Note: the PDK is modified. The flow below ran on ASAP7 with modified .lib files, in which the cells' delays, pin capacitances and power were randomly rescaled. The results are therefore not those of the original ASAP7. The other PDK files (.lef, .gds, wire RC) are unchanged.

$ cat src/rtl/lane_reduce_accumulator_if.sv
// Beat input stream and group result stream of the lane reduce accumulator.
interface lane_reduce_accumulator_if #(
  parameter int unsigned NUM_LANES = 4,
  parameter int unsigned W         = 8,
  parameter int unsigned ACC_W     = 32,
  parameter int unsigned CNT_W     = 16
);
  logic                   in_valid;
  logic                   in_ready;
  logic [NUM_LANES*W-1:0] in_data;
  logic [NUM_LANES-1:0]   in_mask;
  logic                   in_last;
  logic                   out_valid;
  logic                   out_ready;
  logic [ACC_W-1:0]       out_sum;
  logic [CNT_W-1:0]       out_beats;
  logic                   out_overflow;

  modport master (
    output in_valid, in_data, in_mask, in_last, out_ready,
    input  in_ready, out_valid, out_sum, out_beats, out_overflow
  );

  modport slave (
    input  in_valid, in_data, in_mask, in_last, out_ready,
    output in_ready, out_valid, out_sum, out_beats, out_overflow
  );
endinterface

$ cat src/rtl/lane_reduce_accumulator.sv
// Masked lane reduction through a registered binary adder tree, followed by a per-group
// accumulator with beat count and sticky overflow; valid/ready on both sides.
module lane_reduce_accumulator #(
  parameter int unsigned NUM_LANES = 4,
  parameter int unsigned W         = 8,
  parameter int unsigned ACC_W     = 32,
  parameter int unsigned CNT_W     = 16,
  parameter bit          SIGNED    = 1'b0
) (
  input logic                     clock,
  input logic                     reset_n,
  input logic                     clear,
  lane_reduce_accumulator_if.slave bus
);

  localparam int unsigned LEVELS = (NUM_LANES <= 1) ? 1 : $clog2(NUM_LANES);
  localparam int unsigned TW     = W + LEVELS;

  function automatic int unsigned lanes_at(int unsigned lvl);
    return (NUM_LANES + (32'd1 << lvl) - 32'd1) >> lvl;
  endfunction

  logic en;
  logic out_valid_q, out_valid_d;

  // Whole pipeline freezes only while a result is offered and not taken.
  assign en           = !(out_valid_q && !bus.out_ready);
  assign bus.in_ready = en;

  // Level 0 registers the masked lanes; level l holds lanes_at(l) operands of W+l bits.
  for (genvar l = 0; l <= LEVELS; l++) begin : g_lvl
    localparam int unsigned NO = lanes_at(l);
    localparam int unsigned WO = W + l;

    logic [WO-1:0] sum_q [NO];
    logic [WO-1:0] sum_d [NO];
    logic          vld_q, last_q;
    logic          vld_d, last_d;

    if (l == 0) begin : g_in
      always_comb begin
        for (int j = 0; j < NO; j++) begin
          sum_d[j] = bus.in_mask[j] ? bus.in_data[j*W +: W] : '0;
        end
      end
      assign vld_d  = bus.in_valid;
      assign last_d = bus.in_valid & bus.in_last;
    end else begin : g_add
      localparam int unsigned NI = lanes_at(l - 1);

      always_comb begin
        for (int j = 0; j < NO; j++) begin
          sum_d[j] = {SIGNED & g_lvl[l-1].sum_q[2*j][WO-2], g_lvl[l-1].sum_q[2*j]};
          // Odd leftover operand passes through with only the width extension.
          if (2 * j + 1 < NI) begin
            sum_d[j] = sum_d[j] +
                       {SIGNED & g_lvl[l-1].sum_q[2*j+1][WO-2], g_lvl[l-1].sum_q[2*j+1]};
          end
        end
      end
      assign vld_d  = g_lvl[l-1].vld_q;
      assign last_d = g_lvl[l-1].last_q;
    end

    always_ff @(posedge clock or negedge reset_n) begin
      if (!reset_n) begin
        vld_q  <= 1'b0;
        last_q <= 1'b0;
        for (int j = 0; j < NO; j++) begin
          sum_q[j] <= '0;
        end
      end else if (clear) begin
        vld_q  <= 1'b0;
        last_q <= 1'b0;
      end else if (en) begin
        vld_q  <= vld_d;
        last_q <= last_d;
        sum_q  <= sum_d;
      end
    end
  end

  logic [TW-1:0]    tree_sum;
  logic [ACC_W-1:0] tree_ext;
  logic             tree_vld, tree_last;

  assign tree_sum  = g_lvl[LEVELS].sum_q[0];
  assign tree_vld  = g_lvl[LEVELS].vld_q;
  assign tree_last = g_lvl[LEVELS].last_q;

  if (ACC_W > TW) begin : g_ext
    assign tree_ext = {{(ACC_W - TW){SIGNED & tree_sum[TW-1]}}, tree_sum};
  end else begin : g_noext
    assign tree_ext = tree_sum;
  end

  logic [ACC_W-1:0] acc_q, acc_d, out_sum_q, out_sum_d, add_sum;
  logic [CNT_W-1:0] cnt_q, cnt_d, cnt_inc, out_beats_q, out_beats_d;
  logic             ovf_q, ovf_d, out_ovf_q, out_ovf_d;
  logic             add_carry, add_ovf, grp_ovf;

  always_comb begin
    {add_carry, add_sum} = {1'b0, acc_q} + {1'b0, tree_ext};
    if (SIGNED) begin
      add_ovf = (acc_q[ACC_W-1] == tree_ext[ACC_W-1]) && (add_sum[ACC_W-1] != acc_q[ACC_W-1]);
    end else begin
      add_ovf = add_carry;
    end
    grp_ovf = ovf_q | add_ovf;
    cnt_inc = (cnt_q == {CNT_W{1'b1}}) ? cnt_q : cnt_q + 1'b1;

    acc_d       = acc_q;
    cnt_d       = cnt_q;
    ovf_d       = ovf_q;
    out_sum_d   = out_sum_q;
    out_beats_d = out_beats_q;
    out_ovf_d   = out_ovf_q;
    out_valid_d = out_valid_q;

    if (clear) begin
      acc_d       = '0;
      cnt_d       = '0;
      ovf_d       = 1'b0;
      out_valid_d = 1'b0;
    end else if (en) begin
      if (out_valid_q) begin
        out_valid_d = 1'b0;
      end
      if (tree_vld) begin
        if (tree_last) begin
          out_sum_d   = add_sum;
          out_beats_d = cnt_inc;
          out_ovf_d   = grp_ovf;
          out_valid_d = 1'b1;
          acc_d       = '0;
          cnt_d       = '0;
          ovf_d       = 1'b0;
        end else begin
          acc_d = add_sum;
          cnt_d = cnt_inc;
          ovf_d = grp_ovf;
        end
      end
    end
  end

  always_ff @(posedge clock or negedge reset_n) begin
    if (!reset_n) begin
      acc_q       <= '0;
      cnt_q       <= '0;
      ovf_q       <= 1'b0;
      out_sum_q   <= '0;
      out_beats_q <= '0;
      out_ovf_q   <= 1'b0;
      out_valid_q <= 1'b0;
    end else begin
      acc_q       <= acc_d;
      cnt_q       <= cnt_d;
      ovf_q       <= ovf_d;
      out_sum_q   <= out_sum_d;
      out_beats_q <= out_beats_d;
      out_ovf_q   <= out_ovf_d;
      out_valid_q <= out_valid_d;
    end
  end

  assign bus.out_valid    = out_valid_q;
  assign bus.out_sum      = out_sum_q;
  assign bus.out_beats    = out_beats_q;
  assign bus.out_overflow = out_ovf_q;

endmodule

$ cat src/flat_wrapper.sv
// flat-port wrapper written by rule: the top's interface ports become plain ports
module lane_reduce_accumulator_flat 
#(
  parameter int unsigned NUM_LANES = 4,
  parameter int unsigned W         = 8,
  parameter int unsigned ACC_W     = 32,
  parameter int unsigned CNT_W     = 16,
  parameter bit          SIGNED    = 1'b0
)
  (clock, reset_n, clear, bus_in_valid, bus_in_data, bus_in_mask, bus_in_last, bus_out_ready, bus_in_ready, bus_out_valid, bus_out_sum, bus_out_beats, bus_out_overflow);
  lane_reduce_accumulator_if #(.NUM_LANES(NUM_LANES), .W(W), .ACC_W(ACC_W), .CNT_W(CNT_W)) bus_i ();
  input logic clock;
  input logic reset_n;
  input logic clear;
  input wire logic [$bits(bus_i.in_valid)-1:0] bus_in_valid;
  input wire logic [$bits(bus_i.in_data)-1:0] bus_in_data;
  input wire logic [$bits(bus_i.in_mask)-1:0] bus_in_mask;
  input wire logic [$bits(bus_i.in_last)-1:0] bus_in_last;
  input wire logic [$bits(bus_i.out_ready)-1:0] bus_out_ready;
  output wire logic [$bits(bus_i.in_ready)-1:0] bus_in_ready;
  output wire logic [$bits(bus_i.out_valid)-1:0] bus_out_valid;
  output wire logic [$bits(bus_i.out_sum)-1:0] bus_out_sum;
  output wire logic [$bits(bus_i.out_beats)-1:0] bus_out_beats;
  output wire logic [$bits(bus_i.out_overflow)-1:0] bus_out_overflow;
  assign bus_i.in_valid = bus_in_valid;
  assign bus_i.in_data = bus_in_data;
  assign bus_i.in_mask = bus_in_mask;
  assign bus_i.in_last = bus_in_last;
  assign bus_i.out_ready = bus_out_ready;
  assign bus_in_ready = bus_i.in_ready;
  assign bus_out_valid = bus_i.out_valid;
  assign bus_out_sum = bus_i.out_sum;
  assign bus_out_beats = bus_i.out_beats;
  assign bus_out_overflow = bus_i.out_overflow;
  lane_reduce_accumulator #(.NUM_LANES(NUM_LANES), .W(W), .ACC_W(ACC_W), .CNT_W(CNT_W), .SIGNED(SIGNED)) u_core (.clock(clock), .reset_n(reset_n), .clear(clear), .bus(bus_i));
endmodule
$ cat config.mk
export PLATFORM = asap7
export DESIGN_NAME = lane_reduce_accumulator_flat
export DESIGN_NICKNAME = d
export VERILOG_FILES = /design/src/rtl/lane_reduce_accumulator_if.sv /design/src/rtl/lane_reduce_accumulator.sv /design/src/flat_wrapper.sv
export SDC_FILE = /design/constraint.sdc
export NUM_CORES = 1
export LEC_CHECK = 0
export ABC_AREA = 1
export ABC_CLOCK_PERIOD_IN_PS = 370
export BUFFER_PORTS_ARGS = -buffer_cell BUFx2_ASAP7_75t_R
export CAP_MARGIN = 20
export CORE_UTILIZATION = 40
export CORNER = TC
export CTS_BUF_LIST = BUFx16f_ASAP7_75t_R
export DETAILED_ROUTE_END_ITERATION = 12
export SYNTH_ARGS = -nofsm -noshare
export SYNTH_HDL_FRONTEND = slang
export SYNTH_SLANG_ARGS = --single-unit
export TC_NLDM_LIB_FILES = /design/modified/asap7sc7p5t_AO_RVT_TT_nldm_211120.lib /design/modified/asap7sc7p5t_INVBUF_RVT_TT_nldm_220122.lib /design/modified/asap7sc7p5t_OA_RVT_TT_nldm_211120.lib /design/modified/asap7sc7p5t_SIMPLE_RVT_TT_nldm_211120.lib /design/modified/asap7sc7p5t_SEQ_RVT_TT_nldm_220123.lib
export TNS_END_PERCENT = 20
$ cat constraint.sdc
# times in ps, capacitances in fF
create_clock -name clock -period 370 [get_ports clock]
set_clock_uncertainty 10 [all_clocks]
set_input_delay 111 -clock clock [delete_from_list [all_inputs] [get_ports clock]]
set_output_delay 111 -clock clock [all_outputs]
set_load 2 [all_outputs]
$ cat asap7_excerpts/config.mk
# From asap7/config.mk (excerpt)
# The design's config.mk overrides what is set with ?=.
export DONT_USE_CELLS          = *x1p*_ASAP7* *xp*_ASAP7*
export DONT_USE_CELLS          += SDF* ICG*
export IO_PLACER_H             ?= M4
export IO_PLACER_V             ?= M5
export MIN_ROUTING_LAYER       ?= M2
export MIN_CLK_ROUTING_LAYER   ?= M4
export MAX_ROUTING_LAYER       ?= M7
$ cat asap7_excerpts/tech.lef
# From asap7/lef/asap7_tech_1x_201209.lef (excerpt)
LAYER M2
  TYPE ROUTING ;
  DIRECTION HORIZONTAL ;
  WIDTH 0.018 ;
  PITCH 0.045 0.036 ;
END M2
LAYER M3
  TYPE ROUTING ;
  DIRECTION VERTICAL ;
  PITCH 0.036 ;
  WIDTH 0.018 ;
END M3
LAYER M4
  TYPE ROUTING ;
  DIRECTION HORIZONTAL ;
  PITCH 0.048 ;
  WIDTH 0.024 ;
END M4
LAYER M5
  TYPE ROUTING ;
  DIRECTION VERTICAL ;
  PITCH 0.048 ;
  WIDTH 0.024 ;
END M5
LAYER M6
  TYPE ROUTING ;
  DIRECTION HORIZONTAL ;
  PITCH 0.064 ;
  WIDTH 0.032 ;
END M6
LAYER M7
  TYPE ROUTING ;
  DIRECTION VERTICAL ;
  PITCH 0.064 ;
  WIDTH 0.032 ;
  TYPE ROUTING ;
  DIRECTION VERTICAL ;
END M7
# From asap7/lef/asap7sc7p5t_28_R_1x_220121a.lef (excerpt)
SITE asap7sc7p5t
  CLASS CORE ;
  SIZE 0.054 BY 0.270 ;
END asap7sc7p5t
$ cat asap7_excerpts/setRC.tcl
# From asap7/setRC.tcl (excerpt)
# kohm/um and fF/um, for estimates until the routed wires are extracted.
set_layer_rc -layer M2 -resistance 4.62311E-02 -capacitance 1.84542E-01
set_layer_rc -layer M3 -resistance 3.63251E-02 -capacitance 1.53955E-01
set_layer_rc -layer M4 -resistance 2.03083E-02 -capacitance 1.89434E-01
set_layer_rc -layer M5 -resistance 1.93005E-02 -capacitance 1.71593E-01
set_layer_rc -layer M6 -resistance 1.18619E-02 -capacitance 1.76146E-01
set_layer_rc -layer M7 -resistance 1.25311E-02 -capacitance 1.47030E-01
set_wire_rc -signal -resistance 3.23151E-02 -capacitance 1.73323E-01
set_wire_rc -clock -resistance 5.13971E-02 -capacitance 1.44549E-01
$ cat asap7_excerpts/modified/cells.lib
/* Modified .lib (not the original ASAP7 values) */
/* An excerpt, not the whole library; the values are the modified ones that the flow read. It holds,
   for a selection of cell families, the type with the most instances after synthesis of run 1. It
   also covers part of the worst setup path after layout of run 1. Delay tables are given for some
   arcs of that path, cut to the rows and columns near its slews and loads. Of an arc's conditions,
   only those that set its delay on the path are kept. Further tables are examples, with their first
   few index points only. Units and nominal conditions, the same in each file, are given once. Other
   cells, attributes and tables are omitted. */
/* /design/modified/asap7sc7p5t_AO_RVT_TT_nldm_211120.lib (modified) */
library (asap7sc7p5t_AO_RVT_TT_nldm_211120) {
  delay_model : table_lookup;
  capacitive_load_unit (1,ff);
  leakage_power_unit : "1pW";
  time_unit : "1ps";
  voltage_unit : "1V";
  nom_voltage : 0.7;
  lu_table_template (delay_template_7x7_x1) {
    variable_1 : input_net_transition;
    variable_2 : total_output_net_capacitance;
  }
  cell (AO21x1_ASAP7_75t_R) {
    area : 0.08748;
    leakage_power () {
      value : 54.5999;
    }
    pin (Y) {
      direction : output;
      function : "(A1 * A2) + (B)";
      max_capacitance : 46.08;
      timing () {
        related_pin : "A2";
        timing_sense : positive_unate;
        timing_type : combinational;
        cell_fall (delay_template_7x7_x1) {
          index_1 ("20, 40, 80");
          index_2 ("0.72, 1.44");
          values ( \
            "28.2397, 31.884", \
            "34.2141, 38.0148", \
            "42.5129, 46.4415" \
          );
        }
      }
    }
    pin (A1) {
      direction : input;
      capacitance : 0.683911;
    }
    pin (A2) {
      direction : input;
      capacitance : 0.701125;
    }
    pin (B) {
      direction : input;
      capacitance : 0.702007;
    }
  }
}
/* /design/modified/asap7sc7p5t_INVBUF_RVT_TT_nldm_220122.lib (modified) */
library (asap7sc7p5t_INVBUF_RVT_TT_nldm_211120) {
  lu_table_template (delay_template_7x7_x1) {
    variable_1 : input_net_transition;
    variable_2 : total_output_net_capacitance;
  }
  cell (BUFx2_ASAP7_75t_R) {
    area : 0.0729;
    leakage_power () {
      value : 55.9347;
    }
    pin (Y) {
      direction : output;
      function : "A";
      max_capacitance : 92.16;
      timing () {
        related_pin : "A";
        timing_sense : positive_unate;
        timing_type : combinational;
        cell_rise (delay_template_7x7_x1) {
          index_1 ("5, 10, 20");
          index_2 ("1.44, 2.88, 5.76");
          values ( \
            "12.1688, 14.5512, 18.8445", \
            "13.4461, 15.7785, 20.1504", \
            "15.7675, 18.1156, 22.3899" \
          );
        }
      }
    }
    pin (A) {
      direction : input;
      capacitance : 0.694563;
    }
  }
  cell (INVx1_ASAP7_75t_R) {
    area : 0.04374;
    leakage_power () {
      value : 24.5562;
    }
    pin (Y) {
      direction : output;
      function : "!A";
      max_capacitance : 46.08;
      timing () {
        related_pin : "A";
        timing_sense : negative_unate;
        timing_type : combinational;
        cell_rise (delay_template_7x7_x1) {
          index_1 ("20, 40");
          index_2 ("1.44, 2.88");
          values ( \
            "17.1008, 23.7044", \
            "23.1824, 31.6244" \
          );
        }
      }
    }
    pin (A) {
      direction : input;
      capacitance : 0.719116;
    }
  }
}
/* /design/modified/asap7sc7p5t_OA_RVT_TT_nldm_211120.lib (modified) */
library (asap7sc7p5t_OA_RVT_TT_nldm_211120) {
  lu_table_template (delay_template_7x7_x1) {
    variable_1 : input_net_transition;
    variable_2 : total_output_net_capacitance;
  }
  power_lut_template (power_template_7x7_x1) {
    variable_1 : input_transition_time;
    variable_2 : total_output_net_capacitance;
  }
  cell (OAI21x1_ASAP7_75t_R) {
    area : 0.11664;
    leakage_power () {
      value : 113.469;
    }
    pin (Y) {
      direction : output;
      function : "(!A1 * !A2) + (!B)";
      max_capacitance : 46.08;
      internal_power () {
        related_pin : "B";
        when : "(!A1 * A2)";
        rise_power (power_template_7x7_x1) {
          index_1 ("5, 10");
          index_2 ("0.72, 1.44");
          values ( \
            "0.278813, 0.281808", \
            "0.270692, 0.276115" \
          );
        }
      }
    }
    pin (A1) {
      direction : input;
      capacitance : 1.35713;
    }
    pin (A2) {
      direction : input;
      capacitance : 1.16205;
    }
    pin (B) {
      direction : input;
      capacitance : 1.52584;
    }
  }
  cell (OAI22x1_ASAP7_75t_R) {
    area : 0.1458;
    pin (Y) {
      direction : output;
      function : "(!A1 * !A2) + (!B1 * !B2)";
      max_capacitance : 46.08;
      timing () {
        related_pin : "B1";
        timing_sense : negative_unate;
        timing_type : combinational;
        when : "(A1 * A2 * !B2)";
        cell_rise (delay_template_7x7_x1) {
          index_1 ("5, 10, 20");
          index_2 ("0.72, 1.44");
          values ( \
            "8.51123, 10.4979", \
            "9.44832, 11.4402", \
            "11.2501, 13.288" \
          );
        }
      }
    }
    pin (A1) {
      direction : input;
      capacitance : 1.30573;
    }
    pin (A2) {
      direction : input;
      capacitance : 1.474;
    }
    pin (B1) {
      direction : input;
      capacitance : 1.19407;
    }
    pin (B2) {
      direction : input;
      capacitance : 1.36858;
    }
  }
}
/* /design/modified/asap7sc7p5t_SIMPLE_RVT_TT_nldm_211120.lib (modified) */
library (asap7sc7p5t_SIMPLE_RVT_TT_nldm_211120) {
  lu_table_template (delay_template_7x7_x1) {
    variable_1 : input_net_transition;
    variable_2 : total_output_net_capacitance;
  }
  power_lut_template (power_template_7x7_x1) {
    variable_1 : input_transition_time;
    variable_2 : total_output_net_capacitance;
  }
  cell (AND3x1_ASAP7_75t_R) {
    area : 0.08748;
    leakage_power () {
      value : 69.5244;
    }
    pin (Y) {
      direction : output;
      function : "(A * B * C)";
      max_capacitance : 46.08;
      timing () {
        related_pin : "A";
        timing_sense : positive_unate;
        timing_type : combinational;
        cell_rise (delay_template_7x7_x1) {
          index_1 ("5, 10");
          index_2 ("0.72, 1.44");
          values ( \
            "23.8745, 27.9973", \
            "25.2869, 29.4613" \
          );
        }
      }
    }
    pin (A) {
      direction : input;
      capacitance : 0.524882;
    }
    pin (B) {
      direction : input;
      capacitance : 0.492183;
    }
    pin (C) {
      direction : input;
      capacitance : 0.491538;
    }
  }
  cell (FAx1_ASAP7_75t_R) {
    area : 0.20412;
    leakage_power () {
      value : 171.873;
    }
    pin (CON) {
      direction : output;
      function : "(!A * !B) + (!A * !CI) + (!B * !CI)";
      max_capacitance : 46.08;
      timing () {
        related_pin : "CI";
        timing_sense : negative_unate;
        timing_type : combinational;
        when : "(A * !B)";
        cell_fall (delay_template_7x7_x1) {
          index_1 ("10, 20, 40");
          index_2 ("0.72, 1.44, 2.88");
          values ( \
            "17.0435, 21.6732, 30.7412", \
            "20.3961, 25.055, 34.2253", \
            "26.3969, 32.0532, 41.2169" \
          );
        }
      }
    }
    pin (SN) {
      direction : output;
      function : "(A * B * !CI) + (A * !B * CI) + (!A * B * CI) + (!A * !B * !CI)";
      max_capacitance : 46.08;
    }
    pin (A) {
      direction : input;
      capacitance : 2.19235;
    }
    pin (B) {
      direction : input;
      capacitance : 2.39605;
    }
    pin (CI) {
      direction : input;
      capacitance : 1.79335;
    }
  }
  cell (NAND2x1_ASAP7_75t_R) {
    area : 0.08748;
    leakage_power () {
      value : 38.3189;
    }
    pin (Y) {
      direction : output;
      function : "(!A) + (!B)";
      max_capacitance : 46.08;
      timing () {
        related_pin : "A";
        timing_sense : negative_unate;
        timing_type : combinational;
        cell_rise (delay_template_7x7_x1) {
          index_1 ("5, 10, 20");
          index_2 ("0.72, 1.44, 2.88");
          values ( \
            "11.6224, 14.9423, 21.4175", \
            "13.5436, 16.9725, 23.4261", \
            "17.6408, 21.005, 27.5387" \
          );
        }
      }
    }
    pin (A) {
      direction : input;
      capacitance : 1.13871;
    }
    pin (B) {
      direction : input;
      capacitance : 1.13888;
    }
  }
  cell (NOR2x1_ASAP7_75t_R) {
    area : 0.08748;
    leakage_power () {
      value : 54.1614;
    }
    pin (Y) {
      direction : output;
      function : "(!A * !B)";
      max_capacitance : 46.08;
      timing () {
        related_pin : "A";
        timing_sense : negative_unate;
        timing_type : combinational;
        cell_rise (delay_template_7x7_x1) {
          index_1 ("20, 40, 80");
          index_2 ("1.44, 2.88");
          values ( \
            "17.5314, 23.5323", \
            "21.643, 28.7184", \
            "27.2923, 36.1914" \
          );
        }
      }
      internal_power () {
        related_pin : "B";
        rise_power (power_template_7x7_x1) {
          index_1 ("5, 10, 20");
          index_2 ("0.72, 1.44, 2.88");
          values ( \
            "0.250889, 0.255806, 0.259339", \
            "0.242935, 0.250501, 0.2526", \
            "0.237474, 0.241505, 0.245984" \
          );
        }
      }
    }
    pin (A) {
      direction : input;
      capacitance : 1.04141;
    }
    pin (B) {
      direction : input;
      capacitance : 1.05787;
    }
  }
  cell (OR3x1_ASAP7_75t_R) {
    area : 0.08748;
    leakage_power () {
      value : 45.4418;
    }
    pin (Y) {
      direction : output;
      function : "(A) + (B) + (C)";
      max_capacitance : 46.08;
      timing () {
        related_pin : "B";
        timing_sense : positive_unate;
        timing_type : combinational;
        cell_fall (delay_template_7x7_x1) {
          index_1 ("10, 20, 40, 80");
          index_2 ("0.72, 1.44, 2.88");
          values ( \
            "28.8563, 32.4778, 38.4749", \
            "31.2758, 34.8987, 40.8925", \
            "35.8009, 39.468, 45.5109", \
            "42.613, 46.4673, 52.7226" \
          );
        }
      }
    }
    pin (A) {
      direction : input;
      capacitance : 0.597424;
    }
    pin (B) {
      direction : input;
      capacitance : 0.558593;
    }
    pin (C) {
      direction : input;
      capacitance : 0.558881;
    }
  }
  cell (TIEHIx1_ASAP7_75t_R) {
    area : 0.04374;
    leakage_power () {
      value : 0.394575;
    }
    pin (H) {
      direction : output;
      function : "1";
    }
  }
  cell (XOR2x2_ASAP7_75t_R) {
    area : 0.16038;
    leakage_power () {
      value : 110.076;
    }
    pin (Y) {
      direction : output;
      function : "(A * !B) + (!A * B)";
      max_capacitance : 92.16;
      timing () {
        related_pin : "A";
        timing_sense : positive_unate;
        timing_type : combinational;
        when : "!B";
        cell_rise (delay_template_7x7_x1) {
          index_1 ("5, 10");
          index_2 ("1.44, 2.88, 5.76");
          values ( \
            "27.7728, 32.4829, 40.5553", \
            "29.2272, 33.9341, 42.0064" \
          );
        }
      }
    }
    pin (A) {
      direction : input;
      capacitance : 1.105;
    }
    pin (B) {
      direction : input;
      capacitance : 1.16644;
    }
  }
}
/* /design/modified/asap7sc7p5t_SEQ_RVT_TT_nldm_220123.lib (modified) */
library (asap7sc7p5t_SEQ_RVT_TT_nldm_220123) {
  lu_table_template (delay_template_7x7) {
    variable_1 : input_net_transition;
    variable_2 : total_output_net_capacitance;
  }
  power_lut_template (passive_power_template_7x1) {
    variable_1 : input_transition_time;
  }
  cell (DFFASRHQNx1_ASAP7_75t_R) {
    area : 0.37908;
    leakage_power () {
      value : 201.988;
    }
    pin (QN) {
      direction : output;
      function : "IQN";
      max_capacitance : 46.08;
      timing () {
        related_pin : "CLK";
        timing_sense : non_unate;
        timing_type : rising_edge;
        cell_fall (delay_template_7x7) {
          index_1 ("5, 10");
          index_2 ("1.44, 2.88, 5.76");
          values ( \
            "49.413, 57.1337, 68.5485", \
            "50.8792, 58.6036, 70.0183" \
          );
        }
      }
    }
    pin (CLK) {
      direction : input;
      capacitance : 0.573995;
      internal_power () {
        when : "(!D * !RESETN * !SETN * !QN)";
        rise_power (passive_power_template_7x1) {
          index_1 ("5, 10");
          values ( \
            "0.261674, 0.258826" \
          );
        }
      }
    }
    pin (D) {
      direction : input;
      capacitance : 0.696482;
    }
    pin (RESETN) {
      direction : input;
      capacitance : 0.91734;
    }
    pin (SETN) {
      direction : input;
      capacitance : 1.33852;
    }
    ff (IQN,IQNN) {
      clear : "!SETN";
      clocked_on : "CLK";
      next_state : "!D";
      preset : "!RESETN";
    }
  }
}
Results with the modified .lib:
## The excerpt's cells in the synthesized netlist of run 1

Instances and area:

| library cell | number | area (µm²) |
|---|---|---|
| DFFASRHQNx1 | 165 | 62.548 |
| INVx1 | 161 | 7.042 |
| OAI21x1 | 133 | 15.513 |
| NOR2x1 | 97 | 8.486 |
| AO21x1 | 73 | 6.386 |
| NAND2x1 | 58 | 5.074 |
| AND3x1 | 42 | 3.674 |
| XOR2x2 | 31 | 4.972 |
| OAI22x1 | 29 | 4.228 |
| BUFx2 | 29 | 2.114 |
| OR3x1 | 15 | 1.312 |
| FAx1 | 11 | 2.245 |
| TIEHIx1 | 1 | 0.044 |
| other types (24) | 143 | 16.417 |
| all cells | 988 | 140.055 |

## Slew, load and delay along the final worst setup path of run 1

Extracted parasitics: loads include the wires, and delays are computed at the effective capacitance, not at the whole load.

- Path type: register to register
- Clock arrival at the launching flip-flop: 46.1 ps

Arcs:

| library cell | arc | edges | wire delay to the input (ps) | slew at the input (ps) | load (fF) | cell delay (ps) |
|---|---|---|---|---|---|---|
| DFFASRHQNx1 | CLK to QN | rise to fall | 0.0 | 9.3 | 1.97 | 53.5 |
| NOR2x1 | A to Y | fall to rise | 0.1 | 27.3 | 1.81 | 20.7 |
| FAx1 | CI to CON | rise to fall | 0.1 | 25.6 | 1.73 | 28.8 |
| AO21x1 | A2 to Y | fall to fall | 0.1 | 39.4 | 1.28 | 36.9 |
| AOI22x1 | B1 to Y | fall to rise | 0.1 | 17.2 | 1.93 | 25.0 |
| FAx1 | CI to CON | rise to fall | 0.2 | 39.8 | 1.60 | 32.9 |
| INVx1 | A to Y | fall to rise | 0.1 | 39.8 | 1.82 | 25.3 |
| FAx1 | CI to CON | rise to fall | 0.1 | 29.6 | 1.40 | 28.1 |
| OR3x1 | B to Y | fall to fall | 0.1 | 37.3 | 1.73 | 40.0 |
| OA211x2 | B to Y | fall to fall | 0.1 | 19.7 | 1.23 | 27.6 |
| OAI22x1 | B1 to Y | fall to rise | 0.1 | 10.2 | 0.75 | 9.6 |

- Data arrival time: 375.6 ps
- Data required time: 384.5 ps
- Path slack: 8.9 ps

Results with the modified .lib:
==> results of run 1 <==
[layout make-up]
| cell class | count | area (µm²) | share of cell area [%] |
|---|---|---|---|
| clock buffer | 17 | 5.453 | 3.279 |
| clock inverter | 15 | 1.166 | 0.7013 |
| inverter | 169 | 7.582 | 4.559 |
| multi-input combinational | 620 | 67.48 | 40.57 |
| sequential | 165 | 62.55 | 37.61 |
| tap | 138 | 4.024 | 2.420 |
| tie | 165 | 7.217 | 4.339 |
| timing repair buffer | 129 | 10.85 | 6.522 |
[flip-flops by register name, indices dropped and copies added, names as in the netlist]
register	cells
u_core.g_lvl.sum_q	60
u_core.acc_q	32
u_core.bus.out_sum	32
u_core.bus.out_beats	16
u_core.cnt_q	16
u_core.g_lvl.last_q	3
u_core.g_lvl.vld_q	3
u_core.bus.out_overflow	1
u_core.bus.out_valid	1
u_core.ovf_q	1
[metal layers]
| metal | vias to the layer above | wire length [µm] | track usage [%] |
|---|---|---|---|
| M7 | - | 0 | 0 |
| M2 | 5070 | 1042 | 17.75 |
| M3 | 285 | 1303 | 15.25 |
| M5 | 0 | 54 | 1.764 |
| M6 | 0 | 0 | 0 |
| M1 | 3568 | - | - |
| M4 | 56 | 162 | 2.271 |
[synth_stat cells (2+ instances only)]
| cell type | instances |
|---|---|
| AND2x2 | 20 |
| AND2x4 | 3 |
| AND3x1 | 42 |
| AND4x1 | 2 |
| AO21x1 | 73 |
| AO22x1 | 13 |
| AOI21x1 | 3 |
| AOI22x1 | 2 |
| BUFx2 | 29 |
| BUFx3 | 4 |
| DFFASRHQNx1 | 165 |
| FAx1 | 11 |
| INVx1 | 161 |
| INVx2 | 7 |
| NAND2x1 | 58 |
| NAND2x2 | 3 |
| NOR2x1 | 97 |
| NOR2x2 | 5 |
| NOR3x1 | 7 |
| OA211x2 | 2 |
| OA21x2 | 36 |
| OA22x2 | 4 |
| OAI21x1 | 133 |
| OAI22x1 | 29 |
| OR2x2 | 8 |
| OR3x1 | 15 |
| OR4x1 | 7 |
| XNOR2x1 | 3 |
| XNOR2x2 | 7 |
| XOR2x1 | 2 |
| XOR2x2 | 31 |
[cell families after synthesis]
group	after synthesis	share of synthesized area, %
buffers and inverters	202	7.131
DFF	165	44.66
and+or+nand+nor	269	17.88
adders and majority gates	12	1.697
xor gates and xnor gates	43	4.976
AOI/OAI and AO/OA	296	23.62
other	1	0.03123
[report_power, final]
part,internal [W],switching (W)
combinational,0.000102,0.000174
sequential,0.000394,0.0000472
clock,0.000241,0.000281
[per-stage QoR]
step                      area (µm²)  std cells  power (W)  hold slack, ps
after floorplan                147.2       1152  0.0006698           36.37
after global routing           166.3       1418   0.001282           37.88
after detailed placement       159.7       1386  0.0007249           37.53
after global placement         159.7       1386  0.0007225           37.34
after CTS                      166.3       1418   0.001248           37.28
final                          166.3       1418   0.001238           36.94
[worst max-delay path by stage]
stage / slack (ps) / depth (start not counted) / from / to
3_3_place_gp: 8 / 10 / u_core.g_lvl[0].sum_q[25] / u_core.g_lvl[1].sum_q[17]
3_5_place_dp: 4 / 10 / u_core.g_lvl[0].sum_q[25] / u_core.g_lvl[1].sum_q[17]
2_1_floorplan: -0.3 / 10 / u_core.g_lvl[0].sum_q[16] / u_core.g_lvl[1].sum_q[17]
6_report: 9 / 10 / u_core.g_lvl[0].sum_q[24] / u_core.g_lvl[1].sum_q[17]
4_1_cts: 2 / 10 / u_core.g_lvl[0].sum_q[25] / u_core.g_lvl[1].sum_q[17]
5_1_grt: -7 / 10 / u_core.g_lvl[0].sum_q[24] / u_core.g_lvl[1].sum_q[17]
[worst max-delay path, stage by stage, from the launching register on]
cell and delay, ps:
DFFASRHQNx1 53, NOR2x1 21, FAx1 29, AO21x1 37, AOI22x1 25, FAx1 33, INVx1 25, FAx1 28
OR3x1 40, OA211x2 28, OAI22x1 10
==> out/qor.yml, run 1 <==
n_antenna_cell: 0
die_h_um: 20.71
final_util_pct: 47.78
overflow: 0
worst-setup-path-type: "reg -> reg"
clkLatencyLatePin_ps: 49
synth-seq-area-share_pct: 44.66
syn_to_final_growth_pct: 18.75
dieArea_um2: 428.9
r2r_slack_ps: 9
nets: 1320
synth_cells: 988
crit_fanout: 2
async_flop_share_pct: 100.0
min_to: "u_core.cnt_q[5]"
io_buffers: 92
core_area_um2: 348.1
period_minus_slack_ps: 361.1
via_count: 8979
synth-seq-cells: 165
worstPathRequired_ps: 385
clock_sinks: 165
cts_hold_buffers: 0
htreeDepth: 4
root_buffer: "BUFx16f"
ant_nets: 0
grt_usage_pct: 7.561
hold_violations: 0
cts.repair.resized: 0
slew_headroom_pct: 42.90
post_drt_wl_per_cell_um: 1.807
grt_max_degree: 73
holdPathStages: 1
via_per_inst: 6.332
syn_area_um2: 140.1
clk_pin_slew_worst_paths_ps: 9
postCtsSetupBuffers: 0
cts_tree: "built"
slew_viol_final: 0
r2r_end: "u_core.g_lvl[1].sum_q[17]"
rows: 69
drt-total-wl_um: 2562
grt_pass1_wl_um: 4175
final_cell_mix: "DFFASRHQNx1 (165), TIEHIx1 (165), INVx1 (160)"
hold_path_class: "reg -> reg"
start_util_pct: 40.24
cts.path.max_buffers: 2
crit_arrival_ps: 376
synth_flop_cell: "DFFASRHQNx1"
start_kind: "flip-flop"
dr.pass1.iters: 3
power.leakage_nw: 74.02
reg2reg_from: "u_core.g_lvl[0].sum_q[24]"
synth_top_area_share_pct: 44.66
die_x_um: 20.71
drv_cap: 0
syn_area_per_cell_um2: 0.1418
end_kind: "flip-flop"
synthTopCellsByArea: "DFFASRHQNx1 (45%), OAI21x1 (11%), NOR2x1 (6.1%)"
drive_gt1_share_pct: 22.73
hp-start: "u_core.cnt_q[5]"
yosys.area.top_type: "DFFASRHQNx1"
numCtsBuffers: 17
powerDensity_nw_per_um2: 7441
synth_cell_types: 37
worst-slew-pin-transition_ps: 182.7
hpwl_um: 1995
r2r_cells: 10
ir_drop_uv: 5145
place_congestion: 0.5492
setup_ws_ps: 8.857
tns_ps: 0
fillCellCount: 1850
setup_viol: 0
io_pins: 93
grt_pass1_vias: 8401
pre_cts_ws_ps: 4.257
drcViolationCount: 0
status: "complete, no violations"
finalCritPeriodShare_pct: 97.61
ys_warn_count: 1
rsz0062_at_grt: "yes"
drtIter0Drc: 167
fmax_ghz: 2.769
No activity file was read; power rests on OpenSTA's default activity.
==> run 2: changes to the inputs <==
--- a/config.mk
+++ b/config.mk
@@ -7,5 +7,5 @@
 export LEC_CHECK = 0
 export ABC_AREA = 1
-export ABC_CLOCK_PERIOD_IN_PS = 370
+export ABC_CLOCK_PERIOD_IN_PS = 340
 export BUFFER_PORTS_ARGS = -buffer_cell BUFx2_ASAP7_75t_R
 export CAP_MARGIN = 20
==> constraint.sdc (replaced) <==
# times in ps, capacitances in fF
create_clock -name clock -period 340 [get_ports clock]
set_clock_uncertainty 10 [all_clocks]
set_input_delay 68 -clock clock [delete_from_list [all_inputs] [get_ports clock]]
set_output_delay 68 -clock clock [all_outputs]
set_load 2 [all_outputs]
Results with the modified .lib:
==> run 2 against run 1 <==
- the flow now finishes with violations (negative setup slack)
- utilization is 0.44 points higher
- cell count is 1.3% higher
- sequential power is 7.3% higher
- critical path depth stayed put
- die area stayed put
- register-to-register slack worse by 30 ps
- clock power is 6.1% higher
- sequential cell count stayed put
- critical path type unchanged
==> out/qor.yml, run 2 (synthesis results as in run 1) <==
status: "finished, violations left"
violations: "negative setup slack"
grt_pass1_vias: 8494
final_cell_mix: "DFFASRHQNx1 (165), TIEHIx1 (165), INVx1 (163)"
io_pins: 93
crit_slowest_cell: "DFFASRHQNx1"
die_x_um: 20.71
drt-total-wl_um: 2557
slew_viol_final: 0
grt_pass1_wl_um: 4180
ant_nets: 0
setup_ws_ps: -21.48
fmax_ghz: 2.766
powerDensity_nw_per_um2: 7987
place_congestion: 0.5574
grt_usage_pct: 7.495
cts.path.max_buffers: 2
root_buffer: "BUFx16f"
grt_max_degree: 78
drtIter0Drc: 192
crit_fanout: 2
dieArea_um2: 428.9
cp_common_cell: "FAx1"
tns_ps: -122.9
core_area_um2: 348.1
setup_viol: 8
r2r_cells: 10
end_kind: "flip-flop"
largest_register_ffs: 60
critPathMaxStageDelay_ps: 53
io_buffers: 92
dr.pass1.iters: 4
post_drt_wl_per_cell_um: 1.779
hold_path_class: "in -> async"
clock_sinks: 165
worst-setup-path-type: "reg -> reg"
rsz0062_at_grt: "yes"
final_util_pct: 48.22
hpwl_um: 1986
power.leakage_nw: 75.17
drv_cap: 0
worst-slew-pin-transition_ps: 144.9
place_area_um2: 161.3
ir_drop_uv: 6171
numCtsBuffers: 17
clkLatencyLatePin_ps: 48
htreeDepth: 4
drive_gt1_share_pct: 23.71
n_antenna_cell: 0
nets: 1339
cts_hold_buffers: 0
worstPathRequired_ps: 354
slew_headroom_pct: 54.71
clk_pin_slew_worst_paths_ps: 10
rows: 69
cts_tree: "built"
final_cell_area_um2: 167.9
start_util_pct: 40.24
postCtsSetupBuffers: 0
period_minus_slack_ps: 361.5
die_h_um: 20.71
hold_violations: 0
pre_cts_ws_ps: -23.43
path_cells: "NOR2x1, FAx1, AO21x1, AOI22x1, FAx1, INVx1, FAx1, OR3x1, OA211x2, OAI22x1"
largest-register: "u_core.g_lvl.sum_q"
fillCellCount: 1840
via_count: 9212
finalCritPeriodShare_pct: 106.3
start_kind: "flip-flop"
drcViolationCount: 0
crit_arrival_ps: 376
overflow: 0
via_per_inst: 6.411
syn_to_final_growth_pct: 19.85
[run 2: changes by cell type in the layout (fill, tap and decap cells not counted), sizes merged]
cell	delta
BUF	+19
[run 2: where the power goes]
part | internal, W | total (W) | switching [W]
Sequential | 0.000428 | 0.000473 | 0.0000446
Combinational | 0.000117 | 0.000315 | 0.000198
Clock | 0.000258 | 0.000553 | 0.000294
Total | 0.000803 | 0.00134 | 0.000537
[run 2: metrics by stage]
step | hold WS [ps] | power [W] | std cells
final | 21.23 | 0.001341 | 1437
after global routing | 18.74 | 0.001390 | 1437
after CTS | 16.60 | 0.001354 | 1437
after detailed placement | 37.64 | 0.0007969 | 1405
after global placement | 37.60 | 0.0007947 | 1405
after floorplan | 36.37 | 0.0007288 | 1152
[run 2: repair_timing]
action,4_1_cts,5_1_grt
endpoints found under the setup margin,8,8
hold endpoints to repair,0,0
pin swaps,1,1
resized for setup,1,2
[run 2: worst paths after layout]
path	slack, ps	end	startpoint
max in group asynchronous	204	u_core.g_lvl[0].sum_q[22]	reset_n
max reg2reg	-21	u_core.g_lvl[1].sum_q[17]	u_core.g_lvl[0].sum_q[24]
min reg2reg	37	u_core.bus.out_sum[27]	u_core.bus.out_sum[27]
max	-21	u_core.g_lvl[1].sum_q[17]	u_core.g_lvl[0].sum_q[24]
min	21	u_core.bus.out_beats[1]	reset_n
min in group clock	37	u_core.bus.out_sum[27]	u_core.bus.out_sum[27]
[run 2: per-layer routing]
metal | wire, µm | vias up | GRT usage (%)
M3 | 1277 | 345 | 15.03
M7 | 0 | - | 0
M1 | - | 3609 | -
M6 | 0 | 0 | 0
M5 | 56 | 0 | 1.821
M2 | 1062 | 5195 | 17.57
M4 | 160 | 63 | 2.299
[run 2: cell type report]
| class | instances | area (µm²) | share of cell area [%] |
|---|---|---|---|
| Clock buffer | 17 | 5.453 | 3.248 |
| Clock inverter | 15 | 0.9914 | 0.5906 |
| Inverter | 169 | 7.582 | 4.517 |
| Multi-Input combinational cell | 620 | 67.53 | 40.23 |
| Sequential cell | 165 | 62.55 | 37.26 |
| Tap cell | 138 | 4.024 | 2.397 |
| Tie cell | 165 | 7.217 | 4.299 |
| Timing Repair Buffer | 148 | 12.51 | 7.452 |
[run 2: worst max-delay path: cells and delay by family, from the launching register on]
kind,cells,cell delay (ps)
adder cells (fa/ha/maj),3,91
AND/OR/NAND/NOR,2,59
flip-flops,1,53
AO/OA/AOI/OAI,4,98
buffers and inverters,1,26
==> run 3: changes to the inputs <==
- REMOVE_ABC_BUFFERS: default -> 1
Results with the modified .lib:
==> run 3 against run 2 <==
- the flow still finishes with violations (negative setup slack)
- register-to-register slack is essentially flat
- total power shrank 0.80%
- largest cell class unchanged
- clock power shrank 1%
- via count shrank 3.0%
- critical path depth is the same
==> out/qor.yml, run 3 (synthesis results as in run 1) <==
status: "finished, violations left"
violations: "negative setup slack"
core_area_um2: 348.1
largest_register_ffs: 60
tns_ps: -131.4
crit_fanout: 2
cts_tree: "built"
hold_violations: 0
ant_nets: 0
dieArea_um2: 428.9
numCtsBuffers: 17
setup_viol: 8
grt_pass1_wl_um: 4130
clkLatencyLatePin_ps: 48
period_minus_slack_ps: 362.9
io_buffers: 92
power.leakage_nw: 74.17
setup_ws_ps: -22.95
drt-total-wl_um: 2457
start_kind: "flip-flop"
io_pins: 93
syn_to_final_growth_pct: 18.92
overflow: 0
clock_sinks: 165
crit_arrival_ps: 378
r2r_slack_ps: -23
powerDensity_nw_per_um2: 7986
root_buffer: "BUFx16f"
drtIter0Drc: 183
rsz0062_at_grt: "yes"
nets: 1328
fmax_ghz: 2.755
postCtsSetupBuffers: 0
path_cells: "NOR2x1, FAx1, AO21x1, AOI22x1, FAx1, INVx1, FAx1, OR3x1, OA211x2, OAI22x1"
grt_pass1_vias: 8806
cts.path.max_buffers: 2
r2r_cells: 10
hold_path_class: "in -> async"
via_per_inst: 6.271
largest-register: "u_core.g_lvl.sum_q"
drcViolationCount: 0
die_x_um: 20.71
worstPathRequired_ps: 355
via_count: 8936
start_util_pct: 40.24
slew_viol_final: 0
drv_cap: 0
holdWs_ps: 26.05
grt_usage_pct: 7.334
cp-endpoint: "u_core.g_lvl[1].sum_q[17]"
final_cell_mix: "DFFASRHQNx1 (165), TIEHIx1 (165), INVx1 (161)"
ir_drop_uv: 5766
post_drt_wl_per_cell_um: 1.724
drive_gt1_share_pct: 23.15
die_h_um: 20.71
rows: 69
cp_common_cell: "FAx1"
hpwl_um: 1865
pre_cts_ws_ps: -25.66
cts_hold_buffers: 0
crit_slowest_cell: "DFFASRHQNx1"
clk_pin_slew_worst_paths_ps: 10
htreeDepth: 4
fillCellCount: 1893
end_kind: "flip-flop"
r2r_end: "u_core.g_lvl[1].sum_q[17]"
finalCritPeriodShare_pct: 106.7
crit_start: "u_core.g_lvl[0].sum_q[24]"
critPathMaxStageDelay_ps: 53
grt_max_degree: 71
worst-slew-pin-transition_ps: 185.2
reg2reg_from: "u_core.g_lvl[0].sum_q[24]"
place_congestion: 0.5487
dr.pass1.iters: 3
slew_headroom_pct: 42.14
n_antenna_cell: 0
worst-setup-path-type: "reg -> reg"
-- run 3: cell count changes in the layout (fill, tap and decap cells not counted), sizes merged --
cell | previous run | this run
BUF | 165 | 154
INV | 184 | 183
-- run 3: critical path, delay by kind of cell, from the launching register on --
| family | cells | cell delay, ps |
|---|---|---|
| adder cells (fa/ha/maj) | 3 | 91 |
| AO/OA/AOI/OAI | 4 | 99 |
| AND/OR/NAND/NOR | 2 | 60 |
| flip-flops | 1 | 53 |
| buffers and inverters | 1 | 26 |
-- run 3: where the power goes --
part / total, W / switching [W] / internal (W)
registers: 0.000473 / 0.0000443 / 0.000429
clock network: 0.000546 / 0.000289 / 0.000257
logic: 0.000311 / 0.000196 / 0.000115
total: 0.00133 / 0.000529 / 0.000801
-- run 3: metrics by stage --
step           area (µm²)  util, %  total power, W  std cells
3_5_place_dp        160.1    45.99       0.0007919       1394
5_1_grt             166.5    47.85        0.001378       1425
3_3_place_gp        160.1    45.99       0.0007894       1394
6_report            166.5    47.85        0.001330       1425
2_1_floorplan       144.8        -       0.0007274       1119
4_1_cts             166.5    47.84        0.001343       1425
-- run 3: cell type report --
| cell class | count | area [µm²] | share of cell area (%) |
|---|---|---|---|
| inverter | 169 | 7.582 | 4.552 |
| tap | 138 | 4.024 | 2.416 |
| clock inverter | 14 | 0.9331 | 0.5603 |
| clock buffer | 17 | 5.453 | 3.274 |
| tie | 165 | 7.217 | 4.333 |
| timing repair buffer | 137 | 11.26 | 6.758 |
| multi-input combinational | 620 | 67.53 | 40.55 |
| sequential | 165 | 62.55 | 37.56 |
-- run 3: worst min-delay path by stage --
stage	cells past startpoint	slack, ps	to	start
6_report	1	26	u_core.cnt_q[10]	reset_n
5_1_grt	1	30	u_core.cnt_q[10]	reset_n
4_1_cts	1	30	u_core.cnt_q[10]	reset_n
3_5_place_dp	1	38	u_core.acc_q[23]	u_core.acc_q[23]
3_3_place_gp	1	38	u_core.cnt_q[5]	u_core.cnt_q[5]
2_1_floorplan	1	36	u_core.bus.out_sum[26]	u_core.bus.out_sum[26]
-- run 3: repair_timing --
item / CTS / global route
pin swaps: 1 / 1
hold endpoints to repair: 0 / 0
cloned: 0 / 0
setup endpoints to repair: 8 / 9
gates resized for setup: 2 / 1
-- run 3: metal layers --
layer  wire length (µm)  global-route usage (%)  vias to the layer above
M7                    0                       0                        -
M6                    0                       0                        0
M5                   57                   1.934                        0
M4                  153                   2.072                       59
M3                 1290                   15.78                      301
M2                  955                   15.92                     4992
M1                    -                       -                     3584
